Note: the PDK is modified. The flow below ran on IHP SG13G2 with a modified .lib file, in which the cells' delays, pin capacitances and power were randomly rescaled. The results are therefore not those of the original IHP SG13G2. The other PDK files (.lef, .gds, wire RC) are unchanged.

--- src/rtl/fwd_hazard_unit.sv ---
// Forwarding and load-use hazard unit: shadows destination state for DEPTH
// stages after ID, selects per-operand bypass sources and requests load-use stalls.
module fwd_hazard_unit #(
  parameter int AW    = 5,
  parameter int NSRC  = 2,
  parameter int DEPTH = 3,
  parameter int SW    = $clog2(DEPTH)
) (
  input  logic                 clk,
  input  logic                 rst,
  input  logic                 hold,
  input  logic                 flush,
  input  logic                 id_valid,
  input  logic [NSRC*AW-1:0]   id_rs,
  input  logic [NSRC-1:0]      id_rs_used,
  input  logic [AW-1:0]        id_rd,
  input  logic                 id_regwrite,
  input  logic                 id_memread,
  output logic [NSRC*SW-1:0]   fwd_sel,
  output logic                 load_stall,
  output logic [15:0]          stall_cnt
);

  typedef struct packed {
    logic          valid;
    logic          regwrite;
    logic          memread;
    logic [AW-1:0] rd;
  } stage_t;

  stage_t             stage_q [DEPTH];
  stage_t             stage_d [DEPTH];
  logic [NSRC*AW-1:0] s0_rs_q, s0_rs_d;
  logic [NSRC-1:0]    s0_used_q, s0_used_d;
  logic [15:0]        cnt_q, cnt_d;
  logic               rs_hit;

  // Forwarding select. Stages are scanned farthest-first so the nearest
  // matching producer is the last assignment and therefore wins.
  always_comb begin
    // NOTE: every always_comb output gets a default before any conditional
    // assignment; without it an unassigned path would infer a latch.
    fwd_sel = '0;
    for (int i = 0; i < NSRC; i++) begin
      if (stage_q[0].valid && s0_used_q[i]) begin
        for (int k = DEPTH - 1; k >= 1; k--) begin
          if (stage_q[k].valid && stage_q[k].regwrite &&
              (stage_q[k].rd != '0) &&
              (stage_q[k].rd == s0_rs_q[i*AW +: AW])) begin
            fwd_sel[i*SW +: SW] = SW'(k);
          end
        end
      end
    end
  end

  // A load in EX whose result is needed by the instruction in ID.
  always_comb begin
    rs_hit = 1'b0;
    for (int i = 0; i < NSRC; i++) begin
      if (id_rs_used[i] && (id_rs[i*AW +: AW] == stage_q[0].rd)) rs_hit = 1'b1;
    end
    load_stall = id_valid && stage_q[0].valid && stage_q[0].memread &&
                 stage_q[0].regwrite && (stage_q[0].rd != '0) && rs_hit && !flush;
  end

  // Next state: hold freezes everything; otherwise shift and fill S0.
  always_comb begin
    stage_d   = stage_q;
    s0_rs_d   = s0_rs_q;
    s0_used_d = s0_used_q;
    cnt_d     = cnt_q;
    if (!hold) begin
      for (int k = DEPTH - 1; k >= 1; k--) stage_d[k] = stage_q[k-1];
      if (flush || load_stall || !id_valid) begin
        stage_d[0] = '0;
        s0_rs_d    = '0;
        s0_used_d  = '0;
      end else begin
        stage_d[0].valid    = 1'b1;
        stage_d[0].regwrite = id_regwrite;
        stage_d[0].memread  = id_memread;
        stage_d[0].rd       = id_rd;
        s0_rs_d             = id_rs;
        s0_used_d           = id_rs_used;
      end
      if (load_stall && (cnt_q != 16'hFFFF)) cnt_d = cnt_q + 16'd1;
    end
  end

  always_ff @(posedge clk or posedge rst) begin
    if (rst) begin
      // NOTE: the shadow pipeline is a handful of flops, not a RAM, so every
      // entry is reset; this keeps outputs defined straight out of reset.
      for (int k = 0; k < DEPTH; k++) stage_q[k] <= '0;
      s0_rs_q   <= '0;
      s0_used_q <= '0;
      cnt_q     <= '0;
    end else begin
      // NOTE: sequential state uses non-blocking assignments so all stages
      // update from the same pre-edge values.
      stage_q   <= stage_d;
      s0_rs_q   <= s0_rs_d;
      s0_used_q <= s0_used_d;
      cnt_q     <= cnt_d;
    end
  end

  assign stall_cnt = cnt_q;

endmodule

--- config.mk ---
export PLATFORM = ihp-sg13g2
export DESIGN_NAME = fwd_hazard_unit
export DESIGN_NICKNAME = d
export VERILOG_FILES = /design/src/rtl/fwd_hazard_unit.sv
export SDC_FILE = /design/constraint.sdc
export NUM_CORES = 1
export LEC_CHECK = 0
export BUFFER_PORTS_ARGS = -buffer_cell sg13g2_buf_2
export CAP_MARGIN = 5
export CORE_UTILIZATION = 40
export DETAILED_ROUTE_END_ITERATION = 10
export LIB_FILES = /design/modified/sg13g2_stdcell_typ_1p20V_25C.lib
export SLEW_MARGIN = 30
export SYNTH_ARGS = -nofsm -noshare
export SYNTH_HDL_FRONTEND = slang
export SYNTH_SLANG_ARGS = --single-unit
--- constraint.sdc ---
create_clock -name clk -period 2.7 [get_ports clk]
set_input_delay 0 -clock clk [delete_from_list [all_inputs] [get_ports clk]]
set_output_delay 0 -clock clk [all_outputs]
set_load 0.02 [all_outputs]
--- ihp-sg13g2_excerpts/config.mk ---
# From ihp-sg13g2/config.mk (excerpt)
# A value set with ?= is a default, which the design's own settings replace.
export DONT_USE_CELLS += \
sg13g2_lgcp_1 \
sg13g2_sighold \
sg13g2_slgcp_1 \
sg13g2_dfrbp_2
export IO_PLACER_V ?= Metal2
export IO_PLACER_H ?= Metal3
export MIN_ROUTING_LAYER    ?= Metal2
export MAX_ROUTING_LAYER    ?= Metal5
--- ihp-sg13g2_excerpts/tech.lef ---
# From ihp-sg13g2/lef/sg13g2_tech.lef (excerpt)
LAYER Metal2
  TYPE ROUTING ;
  DIRECTION VERTICAL ;
  PITCH 0.48 ;
  WIDTH 0.20 ;
END Metal2
LAYER Metal3
  TYPE ROUTING ;
  DIRECTION HORIZONTAL ;
  PITCH 0.42 ;
  WIDTH 0.20 ;
END Metal3
LAYER Metal4
  TYPE ROUTING ;
  DIRECTION VERTICAL ;
  PITCH 0.48 ;
  WIDTH 0.20 ;
END Metal4
LAYER Metal5
  TYPE ROUTING ;
  DIRECTION HORIZONTAL ;
  PITCH 0.42 ;
  WIDTH 0.20 ;
END Metal5
# From ihp-sg13g2/lef/sg13g2_stdcell.lef (excerpt)
SITE CoreSite
  CLASS CORE ;
  SIZE 0.48 BY 3.78 ;
END CoreSite
--- ihp-sg13g2_excerpts/setRC.tcl ---
# From ihp-sg13g2/setRC.tcl (excerpt)
# Resistance in kohm and capacitance in pF, per um of wire. Final timing uses extracted values instead.
set_layer_rc -layer Metal2 -resistance 2.53519E-03 -capacitance 1.69121E-04
set_layer_rc -layer Metal3 -resistance 1.54329E-03 -capacitance 1.82832E-04
set_layer_rc -layer Metal4 -resistance 6.31424E-04 -capacitance 1.66454E-04
set_layer_rc -layer Metal5 -resistance 6.84051E-04 -capacitance 8.57431E-05
set_wire_rc -signal -resistance 2.07259E-03 -capacitance 1.73072E-04
set_wire_rc -clock -resistance 2.48603E-03 -capacitance 1.44812E-04
--- ihp-sg13g2_excerpts/modified/cells.lib ---
/* Modified .lib (not the original IHP SG13G2 values) */
/* An excerpt, not the whole library; the values are the modified ones that the flow read. It holds,
   for a selection of cell families, the type with the most total area after synthesis of run 1.
   Some cells of the worst setup path after layout of run 1 are included. Delay tables are given for
   some arcs of that path, cut to the rows and columns near its slews and loads. Of an arc's
   conditions, only those that set its delay on the path are kept. The other tables are samples, cut
   to their first index points. Other cells, attributes and tables are omitted. */
/* /design/modified/sg13g2_stdcell_typ_1p20V_25C.lib (modified) */
library (sg13g2_stdcell_typ_1p20V_25C) {
  delay_model : table_lookup;
  capacitive_load_unit (1,pf);
  leakage_power_unit : "1pW";
  time_unit : "1ns";
  voltage_unit : "1V";
  input_threshold_pct_fall : 50;
  input_threshold_pct_rise : 50;
  nom_voltage : 1.2;
  output_threshold_pct_fall : 50;
  output_threshold_pct_rise : 50;
  slew_lower_threshold_pct_fall : 20;
  slew_lower_threshold_pct_rise : 20;
  slew_upper_threshold_pct_fall : 80;
  slew_upper_threshold_pct_rise : 80;
  power_lut_template (POWER_7x7ds1) {
    variable_1 : input_transition_time;
    variable_2 : total_output_net_capacitance;
  }
  lu_table_template (TIMING_DELAY_7x7ds1) {
    variable_1 : input_net_transition;
    variable_2 : total_output_net_capacitance;
  }
  power_lut_template (passive_POWER_7x1ds1) {
    variable_1 : input_transition_time;
  }
  cell (sg13g2_a21o_1) {
    area : 12.7008;
    cell_leakage_power : 136.135;
    pin (X) {
      direction : "output";
      function : "((A1*A2)+B1)";
    }
    pin (A1) {
      direction : "input";
      capacitance : 0.00220124;
      rise_capacitance : 0.00219508;
      fall_capacitance : 0.0022074;
    }
    pin (A2) {
      direction : "input";
      capacitance : 0.00227395;
      rise_capacitance : 0.00230963;
      fall_capacitance : 0.00223826;
    }
    pin (B1) {
      direction : "input";
      capacitance : 0.00213162;
      rise_capacitance : 0.00218373;
      fall_capacitance : 0.00207952;
    }
  }
  cell (sg13g2_a22oi_1) {
    area : 10.8486;
    pin (Y) {
      direction : "output";
      function : "!((A1*A2)+(B1*B2))";
      timing () {
        related_pin : "A1";
        timing_sense : negative_unate;
        timing_type : combinational;
        when : "(A2 * B1)";
        cell_fall (TIMING_DELAY_7x7ds1) {
          index_1 ("0.0186, 0.0966, 0.174");
          index_2 ("0.001, 0.0234, 0.039");
          values ( \
            "0.043599, 0.136877, 0.199774", \
            "0.0745645, 0.178075, 0.24138", \
            "0.0945374, 0.214737, 0.281229" \
          );
        }
      }
    }
    pin (A1) {
      direction : "input";
      capacitance : 0.00251392;
      rise_capacitance : 0.00249526;
      fall_capacitance : 0.00253259;
    }
    pin (A2) {
      direction : "input";
      capacitance : 0.00250751;
      rise_capacitance : 0.00254912;
      fall_capacitance : 0.00246591;
    }
    pin (B1) {
      direction : "input";
      capacitance : 0.00246067;
      rise_capacitance : 0.00257179;
      fall_capacitance : 0.00234957;
    }
    pin (B2) {
      direction : "input";
      capacitance : 0.00244247;
      rise_capacitance : 0.00249382;
      fall_capacitance : 0.00239112;
    }
  }
  cell (sg13g2_and3_1) {
    area : 12.7008;
    cell_leakage_power : 137.862;
    pin (X) {
      direction : "output";
      function : "(A*B*C)";
      timing () {
        related_pin : "A";
        timing_sense : positive_unate;
        timing_type : combinational;
        cell_rise (TIMING_DELAY_7x7ds1) {
          index_1 ("0.0186, 0.0966, 0.174");
          index_2 ("0.001, 0.0234, 0.039");
          values ( \
            "0.0629303, 0.115856, 0.14663", \
            "0.08519, 0.138473, 0.169448", \
            "0.101394, 0.155751, 0.186742" \
          );
        }
      }
    }
    pin (A) {
      direction : "input";
      capacitance : 0.00185108;
      rise_capacitance : 0.00184588;
      fall_capacitance : 0.00185627;
    }
    pin (B) {
      direction : "input";
      capacitance : 0.00183552;
      rise_capacitance : 0.00186627;
      fall_capacitance : 0.00180477;
    }
    pin (C) {
      direction : "input";
      capacitance : 0.00184141;
      rise_capacitance : 0.00188093;
      fall_capacitance : 0.0018019;
    }
  }
  cell (sg13g2_buf_1) {
    area : 7.2576;
    cell_leakage_power : 88.2536;
    pin (X) {
      direction : "output";
      function : "A";
    }
    pin (A) {
      direction : "input";
      capacitance : 0.00196915;
      rise_capacitance : 0.00199468;
      fall_capacitance : 0.00194362;
    }
  }
  cell (sg13g2_buf_2) {
    area : 9.072;
    pin (X) {
      direction : "output";
      function : "A";
      timing () {
        related_pin : "A";
        timing_sense : positive_unate;
        timing_type : combinational;
        cell_rise (TIMING_DELAY_7x7ds1) {
          index_1 ("0.0186, 0.0966");
          index_2 ("0.001, 0.0468");
          values ( \
            "0.0740102, 0.166587", \
            "0.123431, 0.217434" \
          );
        }
      }
    }
    pin (A) {
      direction : "input";
      capacitance : 0.00227876;
      rise_capacitance : 0.00231681;
      fall_capacitance : 0.0022407;
    }
  }
  cell (sg13g2_dfrbpq_1) {
    area : 48.9888;
    cell_leakage_power : 336.941;
    pin (Q) {
      direction : "output";
      function : "IQ";
      timing () {
        related_pin : "CLK";
        timing_sense : non_unate;
        timing_type : rising_edge;
        cell_rise (TIMING_DELAY_7x7ds1) {
          index_1 ("0.0186, 0.0966");
          index_2 ("0.001, 0.0234, 0.039");
          values ( \
            "0.165691, 0.234849, 0.280764", \
            "0.205516, 0.275284, 0.321322" \
          );
        }
      }
    }
    pin (CLK) {
      direction : "input";
      capacitance : 0.00193878;
      rise_capacitance : 0.00207854;
      fall_capacitance : 0.00177571;
      internal_power () {
        rise_power (passive_POWER_7x1ds1) {
          index_1 ("0.0186, 0.0966, 0.174");
          values ( \
            "0.00983165, 0.00948784, 0.00951134" \
          );
        }
      }
    }
    pin (D) {
      direction : "input";
      capacitance : 0.000993734;
      rise_capacitance : 0.000986671;
      fall_capacitance : 0.0010008;
    }
    pin (RESET_B) {
      direction : "input";
      capacitance : 0.00356066;
      rise_capacitance : 0.00356761;
      fall_capacitance : 0.00355487;
    }
    ff (IQ,IQN) {
      clear : "RESET_B'";
      clocked_on : "CLK";
      next_state : "D";
    }
  }
  cell (sg13g2_dlygate4sd3_1) {
    area : 16.3296;
    pin (X) {
      direction : "output";
      function : "A";
      timing () {
        related_pin : "A";
        timing_sense : positive_unate;
        timing_type : combinational;
        cell_fall (TIMING_DELAY_7x7ds1) {
          index_1 ("0.0186, 0.0966");
          index_2 ("0.001, 0.0234");
          values ( \
            "0.473788, 0.576909", \
            "0.530739, 0.633828" \
          );
        }
      }
    }
    pin (A) {
      direction : "input";
      capacitance : 0.00130652;
      rise_capacitance : 0.00129035;
      fall_capacitance : 0.0013227;
    }
  }
  cell (sg13g2_inv_1) {
    area : 5.4432;
    cell_leakage_power : 57.3329;
    pin (Y) {
      direction : "output";
      function : "!(A)";
      timing () {
        related_pin : "A";
        timing_sense : negative_unate;
        timing_type : combinational;
        cell_rise (TIMING_DELAY_7x7ds1) {
          index_1 ("0.0186, 0.0966, 0.174");
          index_2 ("0.001, 0.0234");
          values ( \
            "0.0152179, 0.0628237", \
            "0.0294767, 0.0942605", \
            "0.0365999, 0.119162" \
          );
        }
      }
    }
    pin (A) {
      direction : "input";
      capacitance : 0.00266673;
      rise_capacitance : 0.00271486;
      fall_capacitance : 0.00261861;
    }
  }
  cell (sg13g2_mux2_1) {
    area : 18.144;
    cell_leakage_power : 174.901;
    pin (X) {
      direction : "output";
      function : "(!S*A0)+(S*A1)";
      timing () {
        related_pin : "A0";
        timing_sense : positive_unate;
        timing_type : combinational;
        cell_rise (TIMING_DELAY_7x7ds1) {
          index_1 ("0.0186, 0.0966");
          index_2 ("0.001, 0.0234, 0.039");
          values ( \
            "0.0762072, 0.144328, 0.187146", \
            "0.110464, 0.178905, 0.221816" \
          );
        }
      }
      internal_power () {
        related_pin : "S";
        rise_power (POWER_7x7ds1) {
          index_1 ("0.0186, 0.0966, 0.174");
          index_2 ("0.001, 0.0234, 0.039");
          values ( \
            "0.0103475, 0.0107814, 0.0108128", \
            "0.0102434, 0.0106553, 0.0107218", \
            "0.0102078, 0.010539, 0.0106092" \
          );
        }
      }
    }
    pin (A0) {
      direction : "input";
      capacitance : 0.00264152;
      rise_capacitance : 0.00268186;
      fall_capacitance : 0.00260118;
    }
    pin (A1) {
      direction : "input";
      capacitance : 0.00274038;
      rise_capacitance : 0.00278056;
      fall_capacitance : 0.0027002;
    }
    pin (S) {
      direction : "input";
      capacitance : 0.00479779;
      rise_capacitance : 0.00484176;
      fall_capacitance : 0.00475383;
    }
  }
  cell (sg13g2_nand2_1) {
    area : 7.2576;
    cell_leakage_power : 54.4346;
    pin (Y) {
      direction : "output";
      function : "!(A*B)";
      timing () {
        related_pin : "A";
        timing_sense : negative_unate;
        timing_type : combinational;
        cell_rise (TIMING_DELAY_7x7ds1) {
          index_1 ("0.0186, 0.0966");
          index_2 ("0.001, 0.0234, 0.039");
          values ( \
            "0.0279431, 0.106838, 0.160018", \
            "0.0537579, 0.159301, 0.214378" \
          );
        }
      }
    }
    pin (A) {
      direction : "input";
      capacitance : 0.00222217;
      rise_capacitance : 0.00225428;
      fall_capacitance : 0.00219005;
    }
    pin (B) {
      direction : "input";
      capacitance : 0.00229315;
      rise_capacitance : 0.00238394;
      fall_capacitance : 0.00220235;
    }
  }
  cell (sg13g2_nor2_1) {
    area : 7.2576;
    pin (Y) {
      direction : "output";
      function : "!(A+B)";
      timing () {
        related_pin : "A";
        timing_sense : negative_unate;
        timing_type : combinational;
        cell_rise (TIMING_DELAY_7x7ds1) {
          index_1 ("0.0186, 0.0966, 0.174");
          index_2 ("0.001, 0.0234, 0.039");
          values ( \
            "0.0486596, 0.200584, 0.304727", \
            "0.0761083, 0.236686, 0.34118", \
            "0.0910229, 0.268187, 0.374014" \
          );
        }
      }
    }
    pin (A) {
      direction : "input";
      capacitance : 0.00270621;
      rise_capacitance : 0.00268084;
      fall_capacitance : 0.00273157;
    }
    pin (B) {
      direction : "input";
      capacitance : 0.00259796;
      rise_capacitance : 0.00266357;
      fall_capacitance : 0.00253235;
    }
  }
  cell (sg13g2_nor4_1) {
    area : 10.8864;
    cell_leakage_power : 117.719;
    pin (Y) {
      direction : "output";
      function : "!(A+B+C+D)";
      timing () {
        related_pin : "A";
        timing_sense : negative_unate;
        timing_type : combinational;
        cell_rise (TIMING_DELAY_7x7ds1) {
          index_1 ("0.0186, 0.0966");
          index_2 ("0.001, 0.0234");
          values ( \
            "0.134409, 0.443818", \
            "0.163747, 0.474061" \
          );
        }
      }
    }
    pin (A) {
      direction : "input";
      capacitance : 0.00265821;
      rise_capacitance : 0.00262764;
      fall_capacitance : 0.00268877;
    }
    pin (B) {
      direction : "input";
      capacitance : 0.00267267;
      rise_capacitance : 0.00266454;
      fall_capacitance : 0.00268079;
    }
    pin (C) {
      direction : "input";
      capacitance : 0.00264537;
      rise_capacitance : 0.00265769;
      fall_capacitance : 0.00263305;
    }
    pin (D) {
      direction : "input";
      capacitance : 0.00252101;
      rise_capacitance : 0.00260277;
      fall_capacitance : 0.00243925;
    }
  }
  cell (sg13g2_o21ai_1) {
    area : 9.072;
    cell_leakage_power : 110.177;
    pin (Y) {
      direction : "output";
      function : "!((A1+A2)*B1)";
      timing () {
        related_pin : "A1";
        timing_sense : negative_unate;
        timing_type : combinational;
        cell_rise (TIMING_DELAY_7x7ds1) {
          index_1 ("0.0186, 0.0966, 0.174");
          index_2 ("0.001, 0.0234");
          values ( \
            "0.0541416, 0.181138", \
            "0.0772321, 0.207386", \
            "0.092246, 0.22985" \
          );
        }
      }
    }
    pin (A1) {
      direction : "input";
      capacitance : 0.00256238;
      rise_capacitance : 0.00263278;
      fall_capacitance : 0.00249198;
    }
    pin (A2) {
      direction : "input";
      capacitance : 0.00253886;
      rise_capacitance : 0.00268093;
      fall_capacitance : 0.00239678;
    }
    pin (B1) {
      direction : "input";
      capacitance : 0.00243932;
      rise_capacitance : 0.00250771;
      fall_capacitance : 0.00237093;
    }
  }
  cell (sg13g2_or3_2) {
    area : 14.5152;
    cell_leakage_power : 163.57;
    pin (X) {
      direction : "output";
      function : "(A+B+C)";
      timing () {
        related_pin : "A";
        timing_sense : positive_unate;
        timing_type : combinational;
        cell_rise (TIMING_DELAY_7x7ds1) {
          index_1 ("0.0186, 0.0966, 0.174");
          index_2 ("0.001, 0.0468");
          values ( \
            "0.0536175, 0.106651", \
            "0.0851364, 0.138678", \
            "0.107718, 0.162721" \
          );
        }
      }
    }
    pin (A) {
      direction : "input";
      capacitance : 0.00261155;
      rise_capacitance : 0.00261992;
      fall_capacitance : 0.00260316;
    }
    pin (B) {
      direction : "input";
      capacitance : 0.00254676;
      rise_capacitance : 0.00258189;
      fall_capacitance : 0.00251162;
    }
    pin (C) {
      direction : "input";
      capacitance : 0.00242068;
      rise_capacitance : 0.00251995;
      fall_capacitance : 0.0023214;
    }
  }
  cell (sg13g2_xor2_1) {
    area : 14.5152;
    cell_leakage_power : 236.566;
    pin (X) {
      direction : "output";
      function : "(A^B)";
      timing () {
        related_pin : "B";
        timing_sense : positive_unate;
        timing_type : combinational;
        when : "!A";
        cell_fall (TIMING_DELAY_7x7ds1) {
          index_1 ("0.0186, 0.0966");
          index_2 ("0.001, 0.0234");
          values ( \
            "0.0914899, 0.16032", \
            "0.126761, 0.197223" \
          );
        }
      }
      internal_power () {
        related_pin : "B";
        rise_power (POWER_7x7ds1) {
          index_1 ("0.0186, 0.0966");
          index_2 ("0.001, 0.0234");
          values ( \
            "0.00497244, 0.00467945", \
            "0.0044848, 0.00444595" \
          );
        }
      }
    }
    pin (A) {
      direction : "input";
      capacitance : 0.00540055;
      rise_capacitance : 0.00546483;
      fall_capacitance : 0.00533627;
    }
    pin (B) {
      direction : "input";
      capacitance : 0.00482747;
      rise_capacitance : 0.00490376;
      fall_capacitance : 0.00475118;
    }
  }
}
# results with the modified .lib
# After elaboration in Yosys (flattened, before gate mapping)
# Index checks and enable logic that the tools add are counted.
[totals] input_bits=24 register_bits=50
[classes] n_reduce_logical=27 muxes=11 n_bitwise=1 n_eq_ne=7 n_addsub=1
[ops] operator="5-bit equality test" count=6
[ops] operator="1-bit logical AND" count=19
[ops] operator="16-bit by 1-bit adder with 16-bit output, second input constant" count=1
[ops] operator="16-bit != test, second input constant" count=1
[ops] operator="5-bit nonzero test" count=3
[ops] operator="2-bit 2-to-1 mux" count=7
[ops] operator="10-bit 2-to-1 mux" count=1
[ops] operator="8-bit 2-to-1 mux" count=1
[ops] operator="1-bit logical NOT" count=2
[ops] operator="1-bit logical OR" count=2
[ops] operator="1-bit 2-to-1 mux" count=2
[ops] operator="2-bit AND reduction" count=1
[ops] operator="1-bit inverter" count=1

# Logic depth before layout (Yosys ltp)
# Gate-level depths: netlist of run 1.
[logic_depth] word_depth=9 ltp_mapped=7 mapped_depth_nobuf=5

# Worst setup path after synthesis of run 1
# OpenSTA, ideal clock, no wires.
[synth_timing] kind="flip-flop to flip-flop" start="reg cnt_q[1] (netlist: stall_cnt[1])" end="reg cnt_q[11] (netlist: stall_cnt[11])" path_stages_with_launch=6 path_buffers=0 setup_ns=0.133 slack_ns=1.280 t_required_ns=2.567 arrival_time_ns=1.287 period_less_slack_ns=1.420 cell_sequence="dfrbpq_1 -> nand4_1 -> nor4_2 -> nand4_1 -> nor4_2 -> xor2_1"
[synth_via] elab_chain_cells=3 elab_cells_between_ends=4 cone_classes="1 x add/sub; 1 x eq/ne; 2 x reduce/logical"
[synth_lines] element="from (decl)" line_no="35" rtl="logic [15:0] cnt_q, cnt_d;"
[synth_lines] element="from (signal assigned)" line_no="105" rtl="cnt_q <= cnt_d;"
[synth_lines] element="branches (longest 3 deep; another with 16-bit by 1-bit adder with 16-bit output)"
# Several ways; the timed one is not identified.
# A chain may end at the register's enable or synchronous reset.

# Worst setup path after layout of run 1
[layout_timing] start="in id_rs[4]" end="out load_stall"
[layout_via] elab_chain_cells=6
[layout_lines] element="from (decl)" line_no="14" rtl="input logic [NSRC*AW-1:0] id_rs,"
[layout_lines] element="5-bit equality test" line_no="61" rtl="if (id_rs_used[i] && (id_rs[i*AW +: AW] == stage_q[0].rd)) rs_hit = 1'b1;"
[layout_lines] element="1-bit logical AND" line_no="61"
[layout_lines] element="1-bit 2-to-1 mux (2 in series)" line_no="61"
[layout_lines] element="1-bit logical AND (2 in series)" line_no="64" rtl="stage_q[0].regwrite && (stage_q[0].rd != '0) && rs_hit && !flush;"
[layout_lines] element="to (decl)" line_no="20" rtl="output logic load_stall,"
# No other way between the ends.

# Cells and area after synthesis of run 1, for the excerpt's cell types
[synth_cell_usage] cell="dfrbpq_1" count=50 area_um2=2449.4
[synth_cell_usage] cell="xor2_1" count=33 area_um2=479.0
[synth_cell_usage] cell="mux2_1" count=15 area_um2=272.2
[synth_cell_usage] cell="nor4_1" count=20 area_um2=217.7
[synth_cell_usage] cell="o21ai_1" count=22 area_um2=199.6
[synth_cell_usage] cell="nand2_1" count=25 area_um2=181.4
[synth_cell_usage] cell="inv_1" count=26 area_um2=141.5
[synth_cell_usage] cell="and3_1" count=5 area_um2=63.5
[synth_cell_usage] cell="buf_1" count=8 area_um2=58.1
[synth_cell_usage] cell="nor2_1" count=4 area_um2=29.0
[synth_cell_usage] cell="a21o_1" count=2 area_um2=25.4
[synth_cell_usage] cell="or3_2" count=1 area_um2=14.5
[synth_cell_usage] cell="a22oi_1" count=1 area_um2=10.8
[synth_cell_usage] cell="buf_2" count=1 area_um2=9.1
[synth_cell_usage] cell="types not in the excerpt (10)" count=45 area_um2=513.5
[synth_cell_usage] cell="all cells" count=258 area_um2=4664.8

# Cell delays on the worst setup path of the routed design of run 1
# Loads are pin plus wire capacitance. Wire resistance can move a delay away from a plain table lookup.
[layout_path_start] kind="input port to output port" input_arrival_ns=0.0000
[layout_arcs] cell="dlygate4sd3_1" arc="A -> X" edge_in_out="fall -> fall" wire_delay_in_ns=0.0000 input_slew_ns=0.0001 load_cap_pF=0.0058 arc_delay_ns=0.4822 t_out_ns=0.4822
[layout_arcs] cell="buf_2" arc="A -> X" edge_in_out="fall -> fall" wire_delay_in_ns=0.0001 input_slew_ns=0.0587 load_cap_pF=0.0168 arc_delay_ns=0.1334 t_out_ns=0.6157
[layout_arcs] cell="xor2_1" arc="B -> X" edge_in_out="fall -> fall" wire_delay_in_ns=0.0002 input_slew_ns=0.0507 load_cap_pF=0.0030 arc_delay_ns=0.1124 t_out_ns=0.7282
[layout_arcs] cell="nor4_1" arc="A -> Y" edge_in_out="fall -> rise" wire_delay_in_ns=0.0000 input_slew_ns=0.0559 load_cap_pF=0.0031 arc_delay_ns=0.1769 t_out_ns=0.9052
[layout_arcs] cell="a22oi_1" arc="A1 -> Y" edge_in_out="rise -> fall" wire_delay_in_ns=0.0000 input_slew_ns=0.1366 load_cap_pF=0.0177 arc_delay_ns=0.1682 t_out_ns=1.0734
[layout_arcs] cell="buf_1" arc="A -> X" edge_in_out="fall -> fall" wire_delay_in_ns=0.0003 input_slew_ns=0.1345 load_cap_pF=0.0260 arc_delay_ns=0.2088 t_out_ns=1.2824
[layout_arcs] cell="buf_1" arc="A -> X" edge_in_out="fall -> fall" wire_delay_in_ns=0.0003 input_slew_ns=0.1151 load_cap_pF=0.0362 arc_delay_ns=0.2318 t_out_ns=1.5145
[layout_arcs] cell="nor2_1" arc="A -> Y" edge_in_out="fall -> rise" wire_delay_in_ns=0.0002 input_slew_ns=0.1554 load_cap_pF=0.0039 arc_delay_ns=0.1099 t_out_ns=1.6247
[layout_arcs] cell="buf_2" arc="A -> X" edge_in_out="rise -> rise" wire_delay_in_ns=0.0000 input_slew_ns=0.0847 load_cap_pF=0.0219 arc_delay_ns=0.1585 t_out_ns=1.7832
[layout_capture] arrival_time_ns=1.7835 t_required_ns=2.7000 slack_ns=0.9165

# results with the modified .lib
==> results.yml, run 1 <==
outcome:
  outcome: "finished clean"
route:
  highest_layer: "Metal4"
  routedWlPerCell_um: 24.4
  postRouteAntennaNets: 0
  vias: 2025
  dr_wl_metal4_um: 182
  drc: 0
  vias_per_cell: 5.85
  wl_metal3_um: 3750
  first_pass_iters: 4
  wl_metal2_um: 4510
  wirelength_um: 8440
  drt_iter0_markers: 103
clock_tree:
  clock_latency_ps: 310
  ctsResizeCount: 0
  cts_root_buf: "buf_4"
  clk_path_buf_depth: 2
  cts.sinks: 50
  cts_tree: "built"
  cts_buffers: 9
  clkTransAtPathRegs_ps: 60
  cts_setup_buffers: 0
  htreeDepth: 3
  ctsHoldBuffers: 21
floorplan:
  io_pins: 45
  core_um2: 11400
  start_util_pct: 41.0
  die_area_um2: 20400
  tapCellCount: 0
  die_h_um: 143
  die_x_um: 143
  rows: 28
layout:
  finalNetCount: 366
  drive_gt1_share_pct: 16.2
  multiInputGateArea_um2: 1990
  area_growth_pct: 20.7
  regArea_um2: 2450
  fill_cells: 657
  instances_no_fill: 346
  final_util_pct: 49.5
  n_antenna_cell: 0
yosys:
  netlist_instances: 258
  ys_seq_area_share_pct: 52.5
  syn_avg_cell_area_um2: 18.1
  synthTopCellsByArea: "dfrbpq_1 (53%), xor2_1 (10%), mux2_1 (5.8%)"
  ys_warn_count: 1
  synth_cell_types: 24
  synth_area_um2: 4660
  synthTopCellsByCount: "dfrbpq_1 (50), xor2_1 (33), inv_1 (26)"
  yosysMostFrequentCell: "dfrbpq_1"
  ys_ff_latch: 50
  synth_top_area_share_pct: 52.5
  synth_nets: 282
  synth_ff_type: "dfrbpq_1"
  synth_top_cell_by_area: "dfrbpq_1"
sta:
  finalHoldViolCount: 0
  tightest_slew_ps: 347
  rsz0062_at_grt: "false"
  finalCritPeriodShare_pct: 66.1
  setup_tns_ps: 0
  drv_fanout: 0
  fmax_mhz: 561
  slew_violations: 0
  period_needed_ps: 1780
  setup_viol: 0
  relSlewSlack_pct: 86.2
  clock_skew_ps: 7.77
global_routing:
  grtUsageTotal_pct: 6.05
  overflow: 0
  grt_pass1_vias: 2240
  grt_max_degree: 9
  antenna_found_initial: 0
  grt_first_pass_wirelength_um: 13900
pwr:
  p_leak_uw: 0.439
  ir_worst_vdd_v: 0.00249
  p_per_area_nw_per_um2: 240
worst_setup_path:
  crit_type: "in -> out"
  cp.arrival_ps: 1780
  path_max_fanout: 8
  endpoint_kind: "output pin"
  critPathRequiredTime_ps: 2700
  crit_path_start_kind: "input pin"
worst_hold_path:
  timing.hold.worst.class: "in -> reg"
placed_design:
  dpl.hpwl_um: 6320
  place_congestion: 0.483
  dp.cells: 310
  port_buffers: 44
flow_run:
  max_cap_viol_count: 0
## metrics by stage
step                      instance area [µm²]  power [µW]  worst slack [ps]  hold slack (ps)
after floorplan                          4660        1010              1280             90.5
after global placement                   5110        1050              1020              172
after detailed placement                 5110        1050               990              174
after CTS                                5630        1360               928             13.2
after global routing                     5630        1410               665             11.0
final                                    5630        1350               917             28.2
## power breakdown
part / switching [µW] / internal [µW]
Clock: 139 / 154
Combinational: 47.0 / 65.4
Sequential: 24.4 / 921
Total: 210 / 1140
## worst paths after layout
kind,start,endpoint,slack [ps],cells past startpoint
max,id_rs[4],load_stall,920,9
min,flush,stage_q[23],30,5
max reg2reg,stage_q[20],stall_cnt[9],980,7
min reg2reg,stage_q[21],stage_q[21],300,2
max in group asynchronous,rst,stall_cnt[13],1620,5
min in group asynchronous,rst,stage_q[10],490,3
## metal layers
layer	vias up	GRT usage, %
Metal4	0	0
Metal5	-	0
Metal1	1090	-
Metal2	898	15.7
Metal3	37	9.23
## sequential cells by signal, summed over array words and instances (netlist names)
register and cells:
s0_rs_q 10, stage_q 22, stall_cnt 16, s0_used_q 2
## worst max-delay path, stage by stage
cell           delay (ps)
dlygate4sd3_1         480
buf_2                 130
xor2_1                110
nor4_1                180
a22oi_1               170
buf_1                 210
buf_1                 230
nor2_1                110
buf_2                 160
## placed cells by master (no fill, tap or decap), drive strengths merged
cell type    count
nand3           10
and4             2
nand2           25
dlygate4sd3     21
dfrbpq          50
xor2            33
buf             77
nor2b            1
or3              1
nand4            5
nor3             7
inv             26
and2             3
mux2            15
xnor2           10
a22oi            1
nand2b           4
nor4            22
nor2             4
a21o             2
and3             5
o21ai           22
## cells by family after synthesis
family	Yosys count	share of synthesized area [%]
AND/OR/NAND/NOR	89	18.4
flip-flops	50	52.5
XOR/XNOR	43	13.4
buffers and inverters	36	4.78
AO/OA/AOI/OAI	25	5.06
multiplexers	15	5.83
## layout make-up
class                           instances  share of cell area [%]
Clock buffer                           15                    3.09
Inverter                               26                    2.51
Multi-Input combinational cell        172                    35.4
Sequential cell                        50                    43.5
Timing Repair Buffer                   83                    15.5
No activity file was read; power rests on OpenSTA's default activity.
==> run 2: changes to the inputs <==
clock period = 1.7 ns   (was 2.7 ns; I/O delays follow)
# results with the modified .lib
==> run 2 against run 1 <==
  * Sequential power rose by 59%
  * Clock skew barely moved
  * Final area rose by 1.4%
  * Die area did not move
  * Core utilization rose by 0.70 points
  * First-iteration DRC count rose by 11%
  * Highest routed layer unchanged
  * Largest cell class unchanged
  * Setup slack got worse by 770 ps
  * Wire length fell by 1.0%
  * Combinational power rose by 63%
  * Global-route usage fell by 0.075 points
==> results.yml, run 2 (synthesis gave the netlist of run 1 again) <==
outcome:
  outcome: "finished clean"
layout:
  finalNetCount: 373
  area_growth_pct: 22.4
  final_cell_mix: "dfrbpq_1 (50), buf_2 (48), xor2_1 (33)"
  regArea_um2: 2450
  final_common_cell: "dfrbpq_1"
  n_antenna_cell: 0
  top_register: "stage_q"
  instances_no_fill: 353
  drive_gt1_share_pct: 17.8
  fill_cells: 673
  largest_reg_flops: 22
  multiInputGateArea_um2: 2010
global_routing:
  grt_pass1_vias: 2248
  grtUsageTotal_pct: 5.98
  grt_first_pass_wirelength_um: 13600
  overflow: 0
  antenna_found_initial: 0
  grt_max_degree: 9
floorplan:
  die_x_um: 143
  start_util_pct: 41.0
  die_h_um: 143
  rows: 28
  tapCellCount: 0
  die_area_um2: 20400
  core_um2: 11400
  io_pins: 45
sta:
  relSlewSlack_pct: 87.9
  finalHoldViolCount: 0
  drv_fanout: 0
  fmax_mhz: 643
  clock_skew_ps: 8.17
  finalCritPeriodShare_pct: 91.4
  period_needed_ps: 1550
  tightest_slew_ps: 303
  setup_tns_ps: 0
  setup_viol: 0
  rsz0062_at_grt: "true"
  slew_violations: 0
placed_design:
  dpl.hpwl_um: 6290
  dp.cells: 313
  port_buffers: 44
  place_congestion: 0.484
flow_run:
  max_cap_viol_count: 0
worst_setup_path:
  critPathRequiredTime_ps: 1700
  regToRegEndpoint: "stall_cnt[14]"
  endpoint_kind: "output pin"
  r2r-start: "stage_q[18]"
  rrSetupSlack_ps: 170
  crit_type: "in -> out"
  ff2ff_path_depth: 6
  path_max_fanout: 8
  cp.arrival_ps: 1550
  crit_path_start_kind: "input pin"
worst_hold_path:
  hp-start: "flush"
  hold_depth: 5
  min_to: "stage_q[23]"
  timing.hold.worst.class: "in -> reg"
clock_tree:
  cts_tree: "built"
  clock_latency_ps: 320
  cts_buffers: 9
  cts.sinks: 50
  cts_root_buf: "buf_4"
  clk_path_buf_depth: 2
  clkTransAtPathRegs_ps: 60
  htreeDepth: 3
pwr:
  power_uw: 2150
  ir_worst_vdd_v: 0.00341
  p_per_area_nw_per_um2: 376
  p_leak_uw: 0.429
route:
  wl_metal3_um: 3830
  wl_metal2_um: 4470
  drc: 0
  routedWlPerCell_um: 23.7
  wirelength_um: 8360
  postRouteAntennaNets: 0
  vias_per_cell: 5.72
  dr_wl_metal4_um: 63
  drt_iter0_markers: 114
  vias: 2018
  first_pass_iters: 4
==> run 2: cell type report <==
cell class,count,share of cell area [%]
clock buffers,15,3.05
inverters,26,2.48
multi-input cells,172,35.1
flip-flops and latches,50,42.9
repair buffers,90,16.4
==> run 2: critical path: stages <==
cell	delay (ps)
dlygate4sd3_1	480
buf_2	130
xor2_1	110
nor4_1	200
a22oi_1	190
buf_2	220
nor2_1	90
buf_2	140
==> run 2: through the flow <==
step | hold slack, ps | area [µm²] | util [%] | worst slack (ps)
floorplan | 90.5 | 4660 | - | 280
global placement | 173 | 5140 | 45.2 | 197
detailed placement | 175 | 5140 | 45.2 | 134
CTS | 43.4 | 5660 | 49.7 | 0.425
global route | 62.6 | 5710 | 50.2 | -11.4
finish | 53.2 | 5710 | 50.2 | 145
==> run 2: what timing repair did <==
item / 4_1_cts / 5_1_grt
endpoints found under the setup margin: 0 / 17
hold endpoints to repair: 22 / 0
hold buffers: 21 / 0
setup buffers: 0 / 4
resized for setup: 0 / 6
==> run 2: metal layers <==
metal	share of wire, %	track usage (%)
Metal2	53	14.7
Metal5	0	0
Metal3	46	9.74
Metal4	0.75	0
==> run 2: worst max path at each step <==
stage / from / endpoint / depth (start not counted)
finish: id_rs[2] / load_stall / 8
floorplan: stall_cnt[1] / stall_cnt[11] / 5
global placement: stage_q[18] / stall_cnt[14] / 6
CTS: stage_q[18] / load_stall / 6
global route: stage_q[18] / load_stall / 6
detailed placement: stage_q[18] / stall_cnt[14] / 6
==> run 2: power by group <==
group	internal, µW	switching [µW]
logic	106	75.7
registers	1460	38.4
clock network	244	221
==> run 3: changes to the inputs <==
ABC_AREA = 1   (was not set)
# results with the modified .lib
==> run 3 against run 2 <==
  * Synthesized area is 4.0% higher
  * Setup slack worse by 10 ps
  * First-iteration DRC count is 13% lower
  * Clock skew is 0.82 ps lower
  * Register-to-register slack hardly changed
  * Critical path type is now in -> reg
  * Largest power group unchanged
==> results.yml, run 3 <==
placed_design:
  place_area_um2: 5300
  port_buffers: 44
  dp.cells: 364
  place_congestion: 0.506
  dpl.hpwl_um: 6910
yosys:
  synthTopCellsByCount: "o21ai_1 (56), dfrbpq_1 (50), inv_1 (39), nand2_1 (39), xnor2_1 (13)"
  netlist_instances: 304
  synth_top_cell_by_area: "dfrbpq_1"
  ys_ff_latch: 50
  synth_nets: 328
  yosysMostFrequentCell: "o21ai_1"
  ys_seq_area_share_pct: 50.5
  synthTopCellsByArea: "dfrbpq_1 (50%), o21ai_1 (10%), nand2_1 (5.8%)"
  synth_cell_types: 27
  synth_ff_type: "dfrbpq_1"
  synth_area_um2: 4850
  syn_avg_cell_area_um2: 16.0
  synth_top_area_share_pct: 50.5
  ys_warn_count: 1
clock_tree:
  cts_buffers: 9
  cts.sinks: 50
  cts_root_buf: "buf_4"
  clock_latency_ps: 310
  cts_tree: "built"
  clk_path_buf_depth: 2
  cts_setup_buffers: 0
  ctsResizeCount: 0
  htreeDepth: 3
  clkTransAtPathRegs_ps: 60
pwr:
  p_per_area_nw_per_um2: 365
  p_leak_uw: 0.433
  ir_worst_vdd_v: 0.00484
  power_uw: 2110
worst_setup_path:
  critPathRequiredTime_ps: 1890
  regToRegEndpoint: "stall_cnt[4]"
  crit_path_start_kind: "input pin"
  path_max_fanout: 5
  crit_type: "in -> reg"
  cp.arrival_ps: 1750
  endpoint_kind: "flop"
  rrSetupSlack_ps: 160
  ff2ff_path_depth: 10
  r2r-start: "stage_q[17]"
sta:
  finalHoldViolCount: 0
  slew_violations: 0
  drv_fanout: 0
  fmax_mhz: 639
  rsz0062_at_grt: "true"
  setup_tns_ps: 0
  relSlewSlack_pct: 91.4
  tightest_slew_ps: 215
  setup_viol: 0
  finalCritPeriodShare_pct: 92.0
  clock_skew_ps: 7.35
  period_needed_ps: 1560
global_routing:
  grtUsageTotal_pct: 6.13
  grt_max_degree: 9
  overflow: 0
  grt_pass1_vias: 2378
  grt_first_pass_wirelength_um: 14900
  antenna_found_initial: 0
floorplan:
  rows: 28
  io_pins: 45
  core_um2: 11600
  die_area_um2: 21100
  die_x_um: 145
  start_util_pct: 41.9
  tapCellCount: 0
  die_h_um: 145
layout:
  top_register: "stage_q"
  largest_reg_flops: 22
  n_antenna_cell: 0
  area_growth_pct: 19.4
  finalNetCount: 419
  final_cell_mix: "o21ai_1 (56), dfrbpq_1 (50), buf_2 (44)"
  finalInstanceArea_um2: 5800
  final_common_cell: "o21ai_1"
  instances_no_fill: 399
  drive_gt1_share_pct: 17.3
  final_util_pct: 50.0
flow_run:
  max_cap_viol_count: 0
route:
  drt_iter0_markers: 99
  postRouteAntennaNets: 0
  drc: 0
  wirelength_um: 9070
  routedWlPerCell_um: 22.7
  vias_per_cell: 5.68
  first_pass_iters: 4
  vias: 2266
worst_hold_path:
  timing.hold.worst.class: "in -> async"
outcome:
  outcome: "finished clean"
==> run 3: cell count changes in the layout (fill, tap and decap cells not counted), sizes merged, moves of 4 or more <==
cell    delta
nor2       +6
nand2     +20
nor4      -18
and2       +4
nand2b     +5
mux2      -13
xor2      -21
a21oi      +5
or3        +7
inv       +14
o21ai     +34
nand3      -5
==> run 3: routing by layer <==
layer	global-route usage, %	vias to the layer above	wire length, µm
Metal5	0	-	0
Metal4	0.130	0	250
Metal3	9.59	36	4050
Metal2	15.5	1000	4760
Metal1	-	1230	-
==> run 3: stage by stage <==
step	hold slack, ps	setup WS, ps
after CTS	138	138
after global routing	136	-10.8
final	131	135
after floorplan	90.6	340
after global placement	171	203
after detailed placement	173	173
==> run 3: cells by family after synthesis <==
logic type,Yosys count,share of synthesized area [%]
simple gates,111,21.2
xor+xnor,25,7.48
compound gates,65,12.4
buf+inv,51,7.66
mux,2,0.748
flops,50,50.5
==> run 3: timing repair <==
action | 4_1_cts | 5_1_grt
hold buffers | 20 | 0
hold endpoints to repair | 21 | 0
endpoints found under the setup margin | 0 | 6
==> run 3: critical path: stages <==
cell           delay, ps
dlygate4sd3_1        470
buf_2                120
inv_1                 30
a21oi_1               70
nand4_1              150
nor3_1               120
o21ai_1              130
nor2_1               160
buf_1                200
nand2_1              120
o21ai_1              110
nand2_2               70
==> run 3: worst max path at each step <==
stage / end / slack (ps) / start
2_1_floorplan: stall_cnt[0] / 340 / stall_cnt[1]
3_3_place_gp: stall_cnt[4] / 200 / stage_q[17]
3_5_place_dp: stall_cnt[3] / 170 / stage_q[18]
4_1_cts: stall_cnt[3] / 140 / id_rs[2]
5_1_grt: stall_cnt[8] / -10 / stage_q[17]
6_report: stall_cnt[4] / 140 / id_rs[1]
==> run 3: layout make-up <==
cell class                 instances  area [µm²]
clock buffer                      15         174
fill                             710        5790
inverter                          40         220
multi-input combinational        203        2030
sequential                        50        2450
timing repair buffer              91         922
==> run 3: where the power goes <==
group	switching (µW)	internal (µW)
Sequential	33.7	1450
Clock	219	244
Combinational	77.3	90.3
Total	330	1780
